### src/rtl/inst_enc_wr_if.sv
// inst_enc_wr_if -- field-bundle handshake and instruction-memory write bus.
//   in_valid/in_ready : bundle handshake; in_op/in_rd/in_rs1/in_rs2/in_imm fields
//   mem_wen/mem_addr/mem_wdata : write request, held until mem_ready
//   mem_ready : memory accepts the write this cycle
// master = producer of bundles and memory model; slave = the encoder.
interface inst_enc_wr_if #(parameter int ADDR_W = 8);
    logic              in_valid;
    logic              in_ready;
    logic [2:0]        in_op;
    logic [4:0]        in_rd;
    logic [4:0]        in_rs1;
    logic [4:0]        in_rs2;
    logic [31:0]       in_imm;
    logic              mem_wen;
    logic [ADDR_W-1:0] mem_addr;
    logic [31:0]       mem_wdata;
    logic              mem_ready;

    modport master (
        output in_valid, in_op, in_rd, in_rs1, in_rs2, in_imm, mem_ready,
        input  in_ready, mem_wen, mem_addr, mem_wdata
    );

    modport slave (
        input  in_valid, in_op, in_rd, in_rs1, in_rs2, in_imm, mem_ready,
        output in_ready, mem_wen, mem_addr, mem_wdata
    );
endinterface

### src/rtl/inst_enc_wr.sv
// inst_enc_wr -- RV32I subset encoder (ADDI, JALR, ADD, LUI, LW, SW) that
// writes encoded words sequentially into instruction memory from address 0.
// Ports:
//   clk, rst   : clock, asynchronous active-high reset
//   start      : synchronous restart (address, count, err cleared; pending write dropped)
//   bus        : inst_enc_wr_if.slave (bundle handshake + memory write bus)
//   count      : words committed since reset/start (ADDR_W+1 bits)
//   full       : memory filled, no further accepts until start/rst
//   err        : sticky illegal-op / immediate-range flag
//   csum       : (only with INST_ENC_WR_CSUM_EN) XOR of all committed words
// Optional feature macro: INST_ENC_WR_CSUM_EN
module inst_enc_wr #(
    parameter int ADDR_W = 8
) (
    input  logic              clk,
    input  logic              rst,
    input  logic              start,
    inst_enc_wr_if.slave      bus,
    output logic [ADDR_W:0]   count,
    output logic              full,
`ifdef INST_ENC_WR_CSUM_EN
    output logic [31:0]       csum,
`endif
    output logic              err
);
    typedef enum logic [1:0] {IDLE, WRITE, FULL} state_t;

    localparam logic [ADDR_W-1:0] ADDR_ONE = 1;
    localparam logic [ADDR_W:0]   CNT_ONE  = 1;

    state_t            state_q, state_d;
    logic [ADDR_W-1:0] addr_q, addr_d;
    logic [ADDR_W:0]   count_q, count_d;
    logic              wen_q, wen_d;
    logic [31:0]       wdata_q, wdata_d;
    logic              full_q, full_d;
    logic              err_q, err_d;
`ifdef INST_ENC_WR_CSUM_EN
    logic [31:0]       csum_q, csum_d;
`endif

    logic [31:0] enc_word;
    logic        enc_ok;
    logic        imm12_ok;

    // Encoder: enc_ok folds together op legality and the immediate range check.
    always_comb begin
        enc_word = '0;
        enc_ok   = 1'b0;
        // I/S immediates are 12-bit signed: bits 31..11 must be a pure sign extension.
        imm12_ok = (&bus.in_imm[31:11]) | ~(|bus.in_imm[31:11]);
        case (bus.in_op)
            3'd0: begin
                enc_word = {bus.in_imm[11:0], bus.in_rs1, 3'b000, bus.in_rd, 7'b0010011};
                enc_ok   = imm12_ok;
            end
            3'd1: begin
                enc_word = {bus.in_imm[11:0], bus.in_rs1, 3'b000, bus.in_rd, 7'b1100111};
                enc_ok   = imm12_ok;
            end
            3'd2: begin
                enc_word = {7'b0000000, bus.in_rs2, bus.in_rs1, 3'b000, bus.in_rd, 7'b0110011};
                enc_ok   = 1'b1;
            end
            3'd3: begin
                enc_word = {bus.in_imm[31:12], bus.in_rd, 7'b0110111};
                enc_ok   = (bus.in_imm[11:0] == 12'd0);
            end
            3'd4: begin
                enc_word = {bus.in_imm[11:0], bus.in_rs1, 3'b010, bus.in_rd, 7'b0000011};
                enc_ok   = imm12_ok;
            end
            3'd5: begin
                enc_word = {bus.in_imm[11:5], bus.in_rs2, bus.in_rs1, 3'b010,
                            bus.in_imm[4:0], 7'b0100011};
                enc_ok   = imm12_ok;
            end
            default: begin
                enc_word = '0;
                enc_ok   = 1'b0;
            end
        endcase
    end

    always_comb begin
        state_d = state_q;
        addr_d  = addr_q;
        count_d = count_q;
        wen_d   = wen_q;
        wdata_d = wdata_q;
        full_d  = full_q;
        err_d   = err_q;
`ifdef INST_ENC_WR_CSUM_EN
        csum_d  = csum_q;
`endif
        if (start) begin
            // Restart wins over everything, including an unacknowledged write.
            state_d = IDLE;
            addr_d  = '0;
            count_d = '0;
            wen_d   = 1'b0;
            wdata_d = '0;
            full_d  = 1'b0;
            err_d   = 1'b0;
`ifdef INST_ENC_WR_CSUM_EN
            csum_d  = '0;
`endif
        end else begin
            case (state_q)
                IDLE: begin
                    if (bus.in_valid) begin
                        if (enc_ok) begin
                            wdata_d = enc_word;
                            wen_d   = 1'b1;
                            state_d = WRITE;
                        end else begin
                            // Bad bundle is consumed but never written.
                            err_d = 1'b1;
                        end
                    end
                end
                WRITE: begin
                    if (bus.mem_ready) begin
                        wen_d   = 1'b0;
                        count_d = count_q + CNT_ONE;
                        addr_d  = addr_q + ADDR_ONE;   // last address wraps to 0
`ifdef INST_ENC_WR_CSUM_EN
                        csum_d  = csum_q ^ wdata_q;
`endif
                        if (addr_q == '1) begin
                            state_d = FULL;
                            full_d  = 1'b1;
                        end else begin
                            state_d = IDLE;
                        end
                    end
                end
                FULL: begin
                    // Parked until start or rst.
                end
                default: state_d = IDLE;
            endcase
        end
    end

    always_ff @(posedge clk or posedge rst) begin
        if (rst) begin
            state_q <= IDLE;
            addr_q  <= '0;
            count_q <= '0;
            wen_q   <= 1'b0;
            wdata_q <= '0;
            full_q  <= 1'b0;
            err_q   <= 1'b0;
`ifdef INST_ENC_WR_CSUM_EN
            csum_q  <= '0;
`endif
        end else begin
            state_q <= state_d;
            addr_q  <= addr_d;
            count_q <= count_d;
            wen_q   <= wen_d;
            wdata_q <= wdata_d;
            full_q  <= full_d;
            err_q   <= err_d;
`ifdef INST_ENC_WR_CSUM_EN
            csum_q  <= csum_d;
`endif
        end
    end

    assign bus.in_ready  = (state_q == IDLE) && !start;
    assign bus.mem_wen   = wen_q;
    assign bus.mem_addr  = addr_q;
    assign bus.mem_wdata = wdata_q;
    assign count         = count_q;
    assign full          = full_q;
    assign err           = err_q;
`ifdef INST_ENC_WR_CSUM_EN
    assign csum          = csum_q;
`endif
endmodule

### src/flat_wrapper.sv
// flat-port wrapper written by rule: the top's interface ports become plain ports
module inst_enc_wr_flat 
#(
    parameter int ADDR_W = 8
)
  (clk, rst, start, count, full, err, bus_in_valid, bus_in_op, bus_in_rd, bus_in_rs1, bus_in_rs2, bus_in_imm, bus_mem_ready, bus_in_ready, bus_mem_wen, bus_mem_addr, bus_mem_wdata);
  inst_enc_wr_if #(.ADDR_W(ADDR_W)) bus_i ();
  input  logic clk;
  input  logic rst;
  input  logic start;
  output logic [ADDR_W:0] count;
  output logic full;
  output logic err;
  input wire logic [$bits(bus_i.in_valid)-1:0] bus_in_valid;
  input wire logic [$bits(bus_i.in_op)-1:0] bus_in_op;
  input wire logic [$bits(bus_i.in_rd)-1:0] bus_in_rd;
  input wire logic [$bits(bus_i.in_rs1)-1:0] bus_in_rs1;
  input wire logic [$bits(bus_i.in_rs2)-1:0] bus_in_rs2;
  input wire logic [$bits(bus_i.in_imm)-1:0] bus_in_imm;
  input wire logic [$bits(bus_i.mem_ready)-1:0] bus_mem_ready;
  output wire logic [$bits(bus_i.in_ready)-1:0] bus_in_ready;
  output wire logic [$bits(bus_i.mem_wen)-1:0] bus_mem_wen;
  output wire logic [$bits(bus_i.mem_addr)-1:0] bus_mem_addr;
  output wire logic [$bits(bus_i.mem_wdata)-1:0] bus_mem_wdata;
  assign bus_i.in_valid = bus_in_valid;
  assign bus_i.in_op = bus_in_op;
  assign bus_i.in_rd = bus_in_rd;
  assign bus_i.in_rs1 = bus_in_rs1;
  assign bus_i.in_rs2 = bus_in_rs2;
  assign bus_i.in_imm = bus_in_imm;
  assign bus_i.mem_ready = bus_mem_ready;
  assign bus_in_ready = bus_i.in_ready;
  assign bus_mem_wen = bus_i.mem_wen;
  assign bus_mem_addr = bus_i.mem_addr;
  assign bus_mem_wdata = bus_i.mem_wdata;
  inst_enc_wr #(.ADDR_W(ADDR_W)) u_core (.clk(clk), .rst(rst), .start(start), .bus(bus_i), .count(count), .full(full), .err(err));
endmodule
### config.mk
export PLATFORM = asap7
export DESIGN_NAME = inst_enc_wr_flat
export DESIGN_NICKNAME = d
export VERILOG_FILES = /design/src/rtl/inst_enc_wr_if.sv /design/src/rtl/inst_enc_wr.sv /design/src/flat_wrapper.sv
export SDC_FILE = /design/constraint.sdc
export NUM_CORES = 1
export LEC_CHECK = 0
export BUFFER_PORTS_ARGS = -buffer_cell BUFx2_ASAP7_75t_R
export CAP_MARGIN = 0
export CORE_MARGIN = 3
export CORE_UTILIZATION = 25
export CORNER = WC
export CTS_BUF_LIST = BUFx8_ASAP7_75t_R
export CTS_CLUSTER_SIZE = 24
export DETAILED_ROUTE_END_ITERATION = 8
export PLACE_DENSITY = 0.42
export SLEW_MARGIN = 10
export SYNTH_ARGS = -nofsm -noshare
export SYNTH_HDL_FRONTEND = slang
export SYNTH_SLANG_ARGS = --single-unit
### constraint.sdc
# times in ps, capacitances in fF
create_clock -name clk -period 705 [get_ports clk]
set_clock_uncertainty 20 [all_clocks]
set_input_delay 141 -clock clk [delete_from_list [all_inputs] [get_ports clk]]
set_output_delay 141 -clock clk [all_outputs]
set_load 1 [all_outputs]
==> results.ini, run 1 <==
[clocking]
cts.sinks = 52
cts_setup_buffers = 0
post_cts_resize_count = 0
clockBufferDepth = 2
cts_buffers = 5
h-tree-depth = 2
clk_pin_slew_ps = 28
cts-root-buf = BUFx8
holdBufCountCts = 0
cts_tree = built
clk_latency_ps = 73

[worst_setup_path]
path_max_fanout = 15
worst-setup-path-type = input port to flip-flop
arrival_ps = 530
startpoint_type = input port
required_ps = 721
worstSetupEndpointType = flip-flop

[synthesis]
yosysTopAreaCellShare_pct = 39.2
synth_cells = 386
synth_area_um2 = 50.3
synth_top_flop_cell = DFFASRHQNx1
synth_comb_area_leader = compound AO/OA/AOI/OAI gates
async_reset_ff_share_pct = 100
yosysUniqueCellTypes = 30
synth-xor-area-share_pct = 2.23
synthAdderAreaFrac_pct = 0
synth_area_leaders = DFFASRHQNx1 (39%), OR3x1 (5.4%), BUFx2 (5.4%)
synth-compound-area-share_pct = 26.4
ys_seq_elements = 52
synthTopCellsByCount = INVx1 (58), DFFASRHQNx1 (52), BUFx2 (37)
synth.most_common_cell = INVx1
synthSimpleGateAreaFrac_pct = 20.3
synth_seq_area_share_pct = 39.2
synth_top_area_cell = DFFASRHQNx1
synth.avg_cell_area_um2 = 0.130
synth_warnings = 1

[timing]
setup_tns_ps = 0
period_share_pct = 72.9
final-hold-violation-count = 0
whs_ps = 65.4
max-slew-margin-rel_pct = 35.5
fmax_mhz = 1950
fin_crit_ps = 514
setup_violations = 0
tightest_slew_ps = 206
slew_violations = 0
grt_setup_unrepaired = false

[placement]
gp_congestion = 0.519
dp_hpwl_mm = 1.27
port_buffers = 106
post_dp_cell_area_um2 = 60.6

[grt]
grt_max_degree = 37
grt_overflow = 0
grt_pass1_vias = 3875
track_usage_pct = 4.67
grt_first_pass_wirelength_mm = 2.36

[power]
internal_power_w = 0.0000703
max-vdd-ir-drop_v = 0.000686
p_sw_share_pct = 35.9
pwr-share-seq_pct = 36.4
leakagePower_nw = 654
powerDensity_mw_per_mm2 = 1800
combPwrFrac_pct = 25.3
p_sw_w = 0.0000397
power_frac_clock_pct = 38.3

[finish]
n_fill_cell = 1010
diodes = 0
fin_area_um2 = 61.6
drive_gt1_share_pct = 34.9
syn_to_final_growth_pct = 22.3
fin_nets = 572

[die]
fp-row-count = 51
start_util_pct = 25.8
pin_count = 108
die_w_um = 20.2
core_area_um2 = 195
die-area_um2 = 408
die_h_um = 20.2

[routing]
route.m3.wl_um = 675
firstDrtPassIters = 4
vias_per_cell = 6.52
wl_per_cell_um = 2.60
num_vias = 4032
initialDrtViolationCount = 99
m4_wirelength_um = 237
drc = 0
routed_wl_mm = 1.61
drtAntennaViolNets = 0
wl_m2_um = 592

[min_path]
hold_path_class = flip-flop to flip-flop

[outcome]
status = completed

[flow_run]
max-cap-violations = 0

[final timing paths]
path                                    startpoint                  endpoint  slack (ps)  cells past startpoint
worst min-delay path            u_core.bus.mem_wen        u_core.bus.mem_wen          65                      1
worst max register to register   u_core.state_q[1]           u_core.count[8]         222                      6
worst min register to register  u_core.bus.mem_wen        u_core.bus.mem_wen          65                      1
worst max-delay path                bus_in_imm[11]  u_core.bus.mem_wdata[13]         191                      8
min in group asynchronous                      rst  u_core.bus.mem_wdata[15]          89                      2
max in group asynchronous                      rst   u_core.bus.mem_wdata[1]         417                      3
[stage by stage]
step / utilization, % / worst slack (ps) / power (W) / std cells
3_5_place_dp: 31.1 / 117 / 0.0000696 / 612
4_1_cts: 31.6 / 197 / 0.000112 / 618
5_1_grt: 31.6 / 181 / 0.000116 / 618
2_1_floorplan: - / 112 / 0.0000610 / 437
3_3_place_gp: 31.1 / 120 / 0.0000697 / 612
6_report: 31.6 / 191 / 0.000111 / 618
[critical path: stages]
cell	delay, ps
BUFx2	30
OR4x1	58
OR5x1	78
NOR2x1	31
AOI211x1	33
BUFx2	64
OR4x1	70
AOI21x1	20
[registers in the layout (all words and copies together), names as in the netlist]
name and count:
u_core.count 9, u_core.bus.mem_addr 8, u_core.err 1, u_core.bus.mem_wen 1, u_core.state_q 2, u_core.full 1, u_core.bus.mem_wdata 30
[power groups by stage]
stage	combinational, W	sequential, W	clock (W)
6_report	0.0000280	0.0000402	0.0000424
5_1_grt	0.0000300	0.0000403	0.0000455
3_3_place_gp	0.0000284	0.0000413	0
3_5_place_dp	0.0000283	0.0000413	0
4_1_cts	0.0000284	0.0000403	0.0000434
2_1_floorplan	0.0000198	0.0000412	0
[layout by cell type (no fill, tap or decap), types with 11 or more instances in the layout]
master / synthesis / final
BUFx2: 37 / 114
INVx1: 58 / 57
DFFASRHQNx1: 52 / 52
TIEHIx1: 1 / 52
OR3x1: 31 / 31
AO21x1: 24 / 24
AOI21x1: 18 / 18
AND2x2: 15 / 15
AO22x1: 15 / 15
AO32x1: 14 / 14
OR2x2: 13 / 13
OA211x2: 13 / 13
OR4x1: 12 / 12
AND3x1: 11 / 11
[layout make-up]
type | instances | area, um^2 | share of cell area [%]
timing repair buffer | 115 | 8.40 | 13.6
multi-input combinational | 232 | 24.6 | 40.0
clock buffer | 5 | 0.875 | 1.42
inverter | 58 | 2.57 | 4.17
tie | 53 | 2.32 | 3.77
tap | 102 | 2.97 | 4.83
sequential | 52 | 19.7 | 32.0
clock inverter | 1 | 0.0729 | 0.118
[cell families (layout without fill, tap and decap cells)]
| kind of cell | after synthesis | in the layout |
|---|---|---|
| DFF | 52 | 52 |
| and+or+nand+nor | 112 | 112 |
| xor gates and xnor gates | 7 | 7 |
| AOI/OAI and AO/OA | 113 | 113 |
| buffers and inverters | 100 | 179 |
| other | 2 | 53 |
[routing by layer]
layer,global-route usage [%],share of wire (%),vias to the layer above
M1,-,-,1542
M2,9.37,37,2200
M3,8.16,42,236
M4,3.74,15,54
M5,1.85,6.2,0
M6,0,0,0
M7,0,0,-
No activity file was read; power rests on OpenSTA's default activity.
==> inputs of run 2 (changes only) <==
--- a/config.mk
+++ b/config.mk
@@ -13,7 +13,7 @@
 export CTS_BUF_LIST = BUFx8_ASAP7_75t_R
 export CTS_CLUSTER_SIZE = 24
 export DETAILED_ROUTE_END_ITERATION = 8
-export PLACE_DENSITY = 0.42
+export PLACE_DENSITY = 0.43
 export SLEW_MARGIN = 10
 export SYNTH_ARGS = -nofsm -noshare
 export SYNTH_HDL_FRONTEND = slang
==> constraint.sdc (replaced) <==
# times in ps, capacitances in fF
create_clock -name clk -period 470 [get_ports clk]
set_clock_uncertainty 20 [all_clocks]
set_input_delay 94 -clock clk [delete_from_list [all_inputs] [get_ports clk]]
set_output_delay 94 -clock clk [all_outputs]
set_load 1 [all_outputs]
==> results.ini, run 2 (synthesis results as in run 1) <==
[finish]
drive_gt1_share_pct = 40.0
layout_commonest_cell = BUFx2
final_cell_mix = BUFx2 (145), INVx1 (55), DFFASRHQNx1 (52), TIEHIx1 (52), OR3x1 (31)
diodes = 0
fin_nets = 611
syn_to_final_growth_pct = 29.7
largest_reg_flops = 30
multi_input_area_um2 = 24.7
register_area_um2 = 19.7
n_fill_cell = 997

[timing]
fin_crit_ps = 435
max-slew-margin-rel_pct = 40.1
whs_ps = 20.9
final-hold-violation-count = 0
fin_ws_ps = 34.7
period_share_pct = 92.6
fmax_mhz = 2300
tightest_slew_ps = 192
setup_violations = 0
grt_setup_unrepaired = false
slew_violations = 0

[worst_setup_path]
worstReg2RegEnd = u_core.count[8]
reg2reg_depth = 5
worstSetupEndpointType = flip-flop
r2r_start = u_core.count[3]
cpMostUsedCell = OR4x1
cp_top_family = simple AND/OR/NAND/NOR gates
required_ps = 486
endpoint = u_core.bus.mem_wdata[5]
arrival_ps = 451
path_max_fanout = 23
path_buf_inv = 2
startpoint_type = input port
crit_chain = BUFx2 > OR4x1 > OR5x1 > NOR2x1 > AOI211x1 > BUFx6f > OR4x1 > AOI21x1
max_stage_delay_ps = 68
r2r_slack_ps = 50
crit_slowest_cell = OR5x1
crit_path_start = bus_in_imm[11]
worst-setup-path-type = input port to flip-flop
cp.depth = 8

[clocking]
cts.sinks = 52
cts-root-buf = BUFx8
clockBufferDepth = 2
holdBufCountCts = 0
cts_setup_buffers = 0
clk_latency_ps = 72
h-tree-depth = 2
clk_pin_slew_ps = 27
cts_buffers = 5
cts_tree = built
post_cts_resize_count = 0

[power]
internal_power_w = 0.000115
powerDensity_mw_per_mm2 = 2730
p_sw_w = 0.0000624
p_sw_share_pct = 34.9
max-vdd-ir-drop_v = 0.00102
pwr-share-seq_pct = 33.7
leakagePower_nw = 728
power_w = 0.000178
combPwrFrac_pct = 25.9
power_frac_clock_pct = 40.4

[die]
start_util_pct = 25.8
die-area_um2 = 408
core_area_um2 = 195
pin_count = 108
die_h_um = 20.2
fp-row-count = 51
die_w_um = 20.2

[grt]
track_usage_pct = 4.70
grt_pass1_vias = 4027
grt_first_pass_wirelength_mm = 2.38
grt_max_degree = 53
grt_overflow = 0

[flow_run]
max-cap-violations = 0

[placement]
gp_congestion = 0.522
pre_cts_ws_ps = -42.9
port_buffers = 106
dp_hpwl_mm = 1.31

[routing]
initialDrtViolationCount = 97
drc = 0
routed_wl_mm = 1.61
firstDrtPassIters = 3
num_vias = 4180
drtAntennaViolNets = 0
wl_per_cell_um = 2.45
vias_per_cell = 6.34

[min_path]
hold_path_class = input port to asynchronous set/reset pin

[outcome]
status = completed

## run 2: per-layer routing
metal	track usage, %	up-vias	wire (um)
M7	0	-	0
M6	0	0	0
M5	1.83	0	89
M4	3.43	54	227
M3	8.97	228	724
M2	8.85	2276	573
M1	-	1622	-
## run 2: worst min-delay path by stage
stage	cells after the start	to	slack, ps	startpoint
after floorplan	1	u_core.bus.mem_wen	60	u_core.bus.mem_wen
after global placement	1	u_core.bus.mem_wen	65	u_core.bus.mem_wen
after detailed placement	1	u_core.bus.mem_wen	65	u_core.bus.mem_wen
after CTS	4	u_core.bus.mem_wdata[10]	54	bus_in_rd[3]
after global routing	2	u_core.bus.mem_addr[6]	21	rst
final	2	u_core.full	21	rst
## run 2: power groups by stage
stage	clock, W	combinational [W]	sequential (W)
finish	0.0000721	0.0000462	0.0000602
global route	0.0000771	0.0000493	0.0000602
CTS	0.0000743	0.0000458	0.0000602
detailed placement	0	0.0000457	0.0000618
global placement	0	0.0000456	0.0000618
floorplan	0	0.0000300	0.0000618
## run 2: through the flow
stage / cells / setup TNS [ps] / cell area [um^2] / utilization [%]
after detailed placement: 649 / -989 / 63.6 / 32.7
after global routing: 659 / 0 / 65.3 / 33.5
final: 659 / 0 / 65.3 / 33.5
after floorplan: 437 / -1016 / 53.0 / -
after CTS: 657 / 0 / 64.9 / 33.3
after global placement: 649 / -904 / 63.6 / 32.7
## run 2: final cells by class
class                      instances  area share (%)
multi-input combinational        232            37.8
sequential                        52            30.2
timing repair buffer             154            18.1
tap                              102            4.55
inverter                          58            3.97
tie                               53            3.55
clock buffer                       6            1.61
clock inverter                     2           0.268
==> inputs of run 3 (changes only) <==
--- a/config.mk
+++ b/config.mk
@@ -5,8 +5,10 @@
 export SDC_FILE = /design/constraint.sdc
 export NUM_CORES = 1
 export LEC_CHECK = 0
+export ABC_CLOCK_PERIOD_IN_PS = 470
 export BUFFER_PORTS_ARGS = -buffer_cell BUFx2_ASAP7_75t_R
 export CAP_MARGIN = 0
+export CORE_ASPECT_RATIO = 1.4
 export CORE_MARGIN = 3
 export CORE_UTILIZATION = 25
 export CORNER = WC
==> results.ini, run 3 (synthesis results as in run 1) <==
[outcome]
status = completed

[routing]
drtAntennaViolNets = 0
routed_wl_mm = 1.59
initialDrtViolationCount = 61
firstDrtPassIters = 4
vias_per_cell = 6.19
num_vias = 4110
wl_per_cell_um = 2.39
drc = 0

[timing]
whs_ps = 29.0
tightest_slew_ps = 168
period_share_pct = 92.4
grt_setup_unrepaired = false
fin_ws_ps = 35.8
fin_crit_ps = 434
slew_violations = 0
fmax_mhz = 2300
setup_violations = 0
max-slew-margin-rel_pct = 47.5
final-hold-violation-count = 0

[placement]
dp_cells = 656
pre_cts_ws_ps = -42.7
port_buffers = 106
dp_hpwl_mm = 1.32
gp_congestion = 0.536

[grt]
grt_first_pass_wirelength_mm = 2.34
grt_max_degree = 32
grt_overflow = 0
grt_pass1_vias = 4013
track_usage_pct = 4.57

[die]
fp-row-count = 61
die_w_um = 18.0
core_area_um2 = 197
start_util_pct = 25.6
die-area_um2 = 410
pin_count = 108
die_h_um = 22.8

[min_path]
hold_path_class = input port to asynchronous set/reset pin

[finish]
diodes = 0
stdcell_count = 664
syn_to_final_growth_pct = 28.1
final_cell_mix = BUFx2 (133), INVx1 (55), DFFASRHQNx1 (52), TIEHIx1 (52), OR3x1 (31)
layout_commonest_cell = BUFx2
drive_gt1_share_pct = 38.4
utilization_pct = 32.8
fin_nets = 596
largest_reg_flops = 30

[worst_setup_path]
worst-setup-path-type = input port to flip-flop
crit_chain = BUFx2 > OR4x1 > OR4x1 > NOR2x1 > AOI211x1 > BUFx6f > OR4x1 > AOI21x1
max_stage_delay_ps = 65
required_ps = 485
startpoint_type = input port
crit_slowest_cell = OR4x1
path_max_fanout = 28
path_buf_inv = 2
arrival_ps = 449
cp_top_family = simple AND/OR/NAND/NOR gates
worstSetupEndpointType = flip-flop
cpMostUsedCell = OR4x1

[clocking]
h-tree-depth = 2
cts_tree = built
clk_latency_ps = 71
cts_setup_buffers = 0
clk_pin_slew_ps = 27
cts_buffers = 5
holdBufCountCts = 0
cts-root-buf = BUFx8
clockBufferDepth = 2
post_cts_resize_count = 0
cts.sinks = 52

[power]
max-vdd-ir-drop_v = 0.00107
powerDensity_mw_per_mm2 = 2640
leakagePower_nw = 699

[flow_run]
max-cap-violations = 0

[run 3: changes by cell type in the layout (fill, tap and decap cells not counted), sizes merged]
cell | before | now
INV | 60 | 61
BUF | 160 | 144
[run 3: per-layer routing]
layer	global-route usage (%)	vias up	part of all wire, %	wire length, um
M1	-	1592	-	-
M2	8.45	2259	35	553
M3	9.11	194	47	742
M4	3.07	59	12	196
M5	1.81	6	6.0	95
M6	0	0	0.063	1
M7	0	-	0	0
[run 3: layout make-up]
class,instances,area (um^2)
tap,122,3.56
fill,1026,132
clock buffer,5,0.875
multi-input combinational,232,24.7
timing repair buffer,139,10.5
inverter,58,2.60
sequential,52,19.7
tie,53,2.32
clock inverter,3,0.219
[run 3: stage by stage]
step | instance area [um^2] | power [W] | TNS, ps
after detailed placement | 63.4 | 0.000107 | -998
after global routing | 64.5 | 0.000178 | 0
after CTS | 64.5 | 0.000173 | 0
after global placement | 63.4 | 0.000107 | -954
final | 64.5 | 0.000170 | 0
after floorplan | 53.0 | 0.0000918 | -1016
[run 3: worst paths after layout]
check	start	to	slack, ps	depth (start not counted)
min in group clk	bus_in_rd[2]	u_core.bus.mem_wdata[9]	59	4
max	bus_in_imm[14]	u_core.bus.mem_wdata[5]	36	8
max reg2reg	u_core.state_q[0]	u_core.count[8]	36	5
min reg2reg	u_core.bus.mem_wen	u_core.bus.mem_wen	64	1
max in group asynchronous	rst	u_core.bus.mem_wdata[27]	289	3
min	rst	u_core.count[8]	29	2
[run 3: where the power goes]
group / leakage (nW) / switching (W) / internal (W)
clock: 19.7 / 0.0000348 / 0.0000304
sequential: 94.9 / 0.000000782 / 0.0000594
combinational: 584 / 0.0000249 / 0.0000190
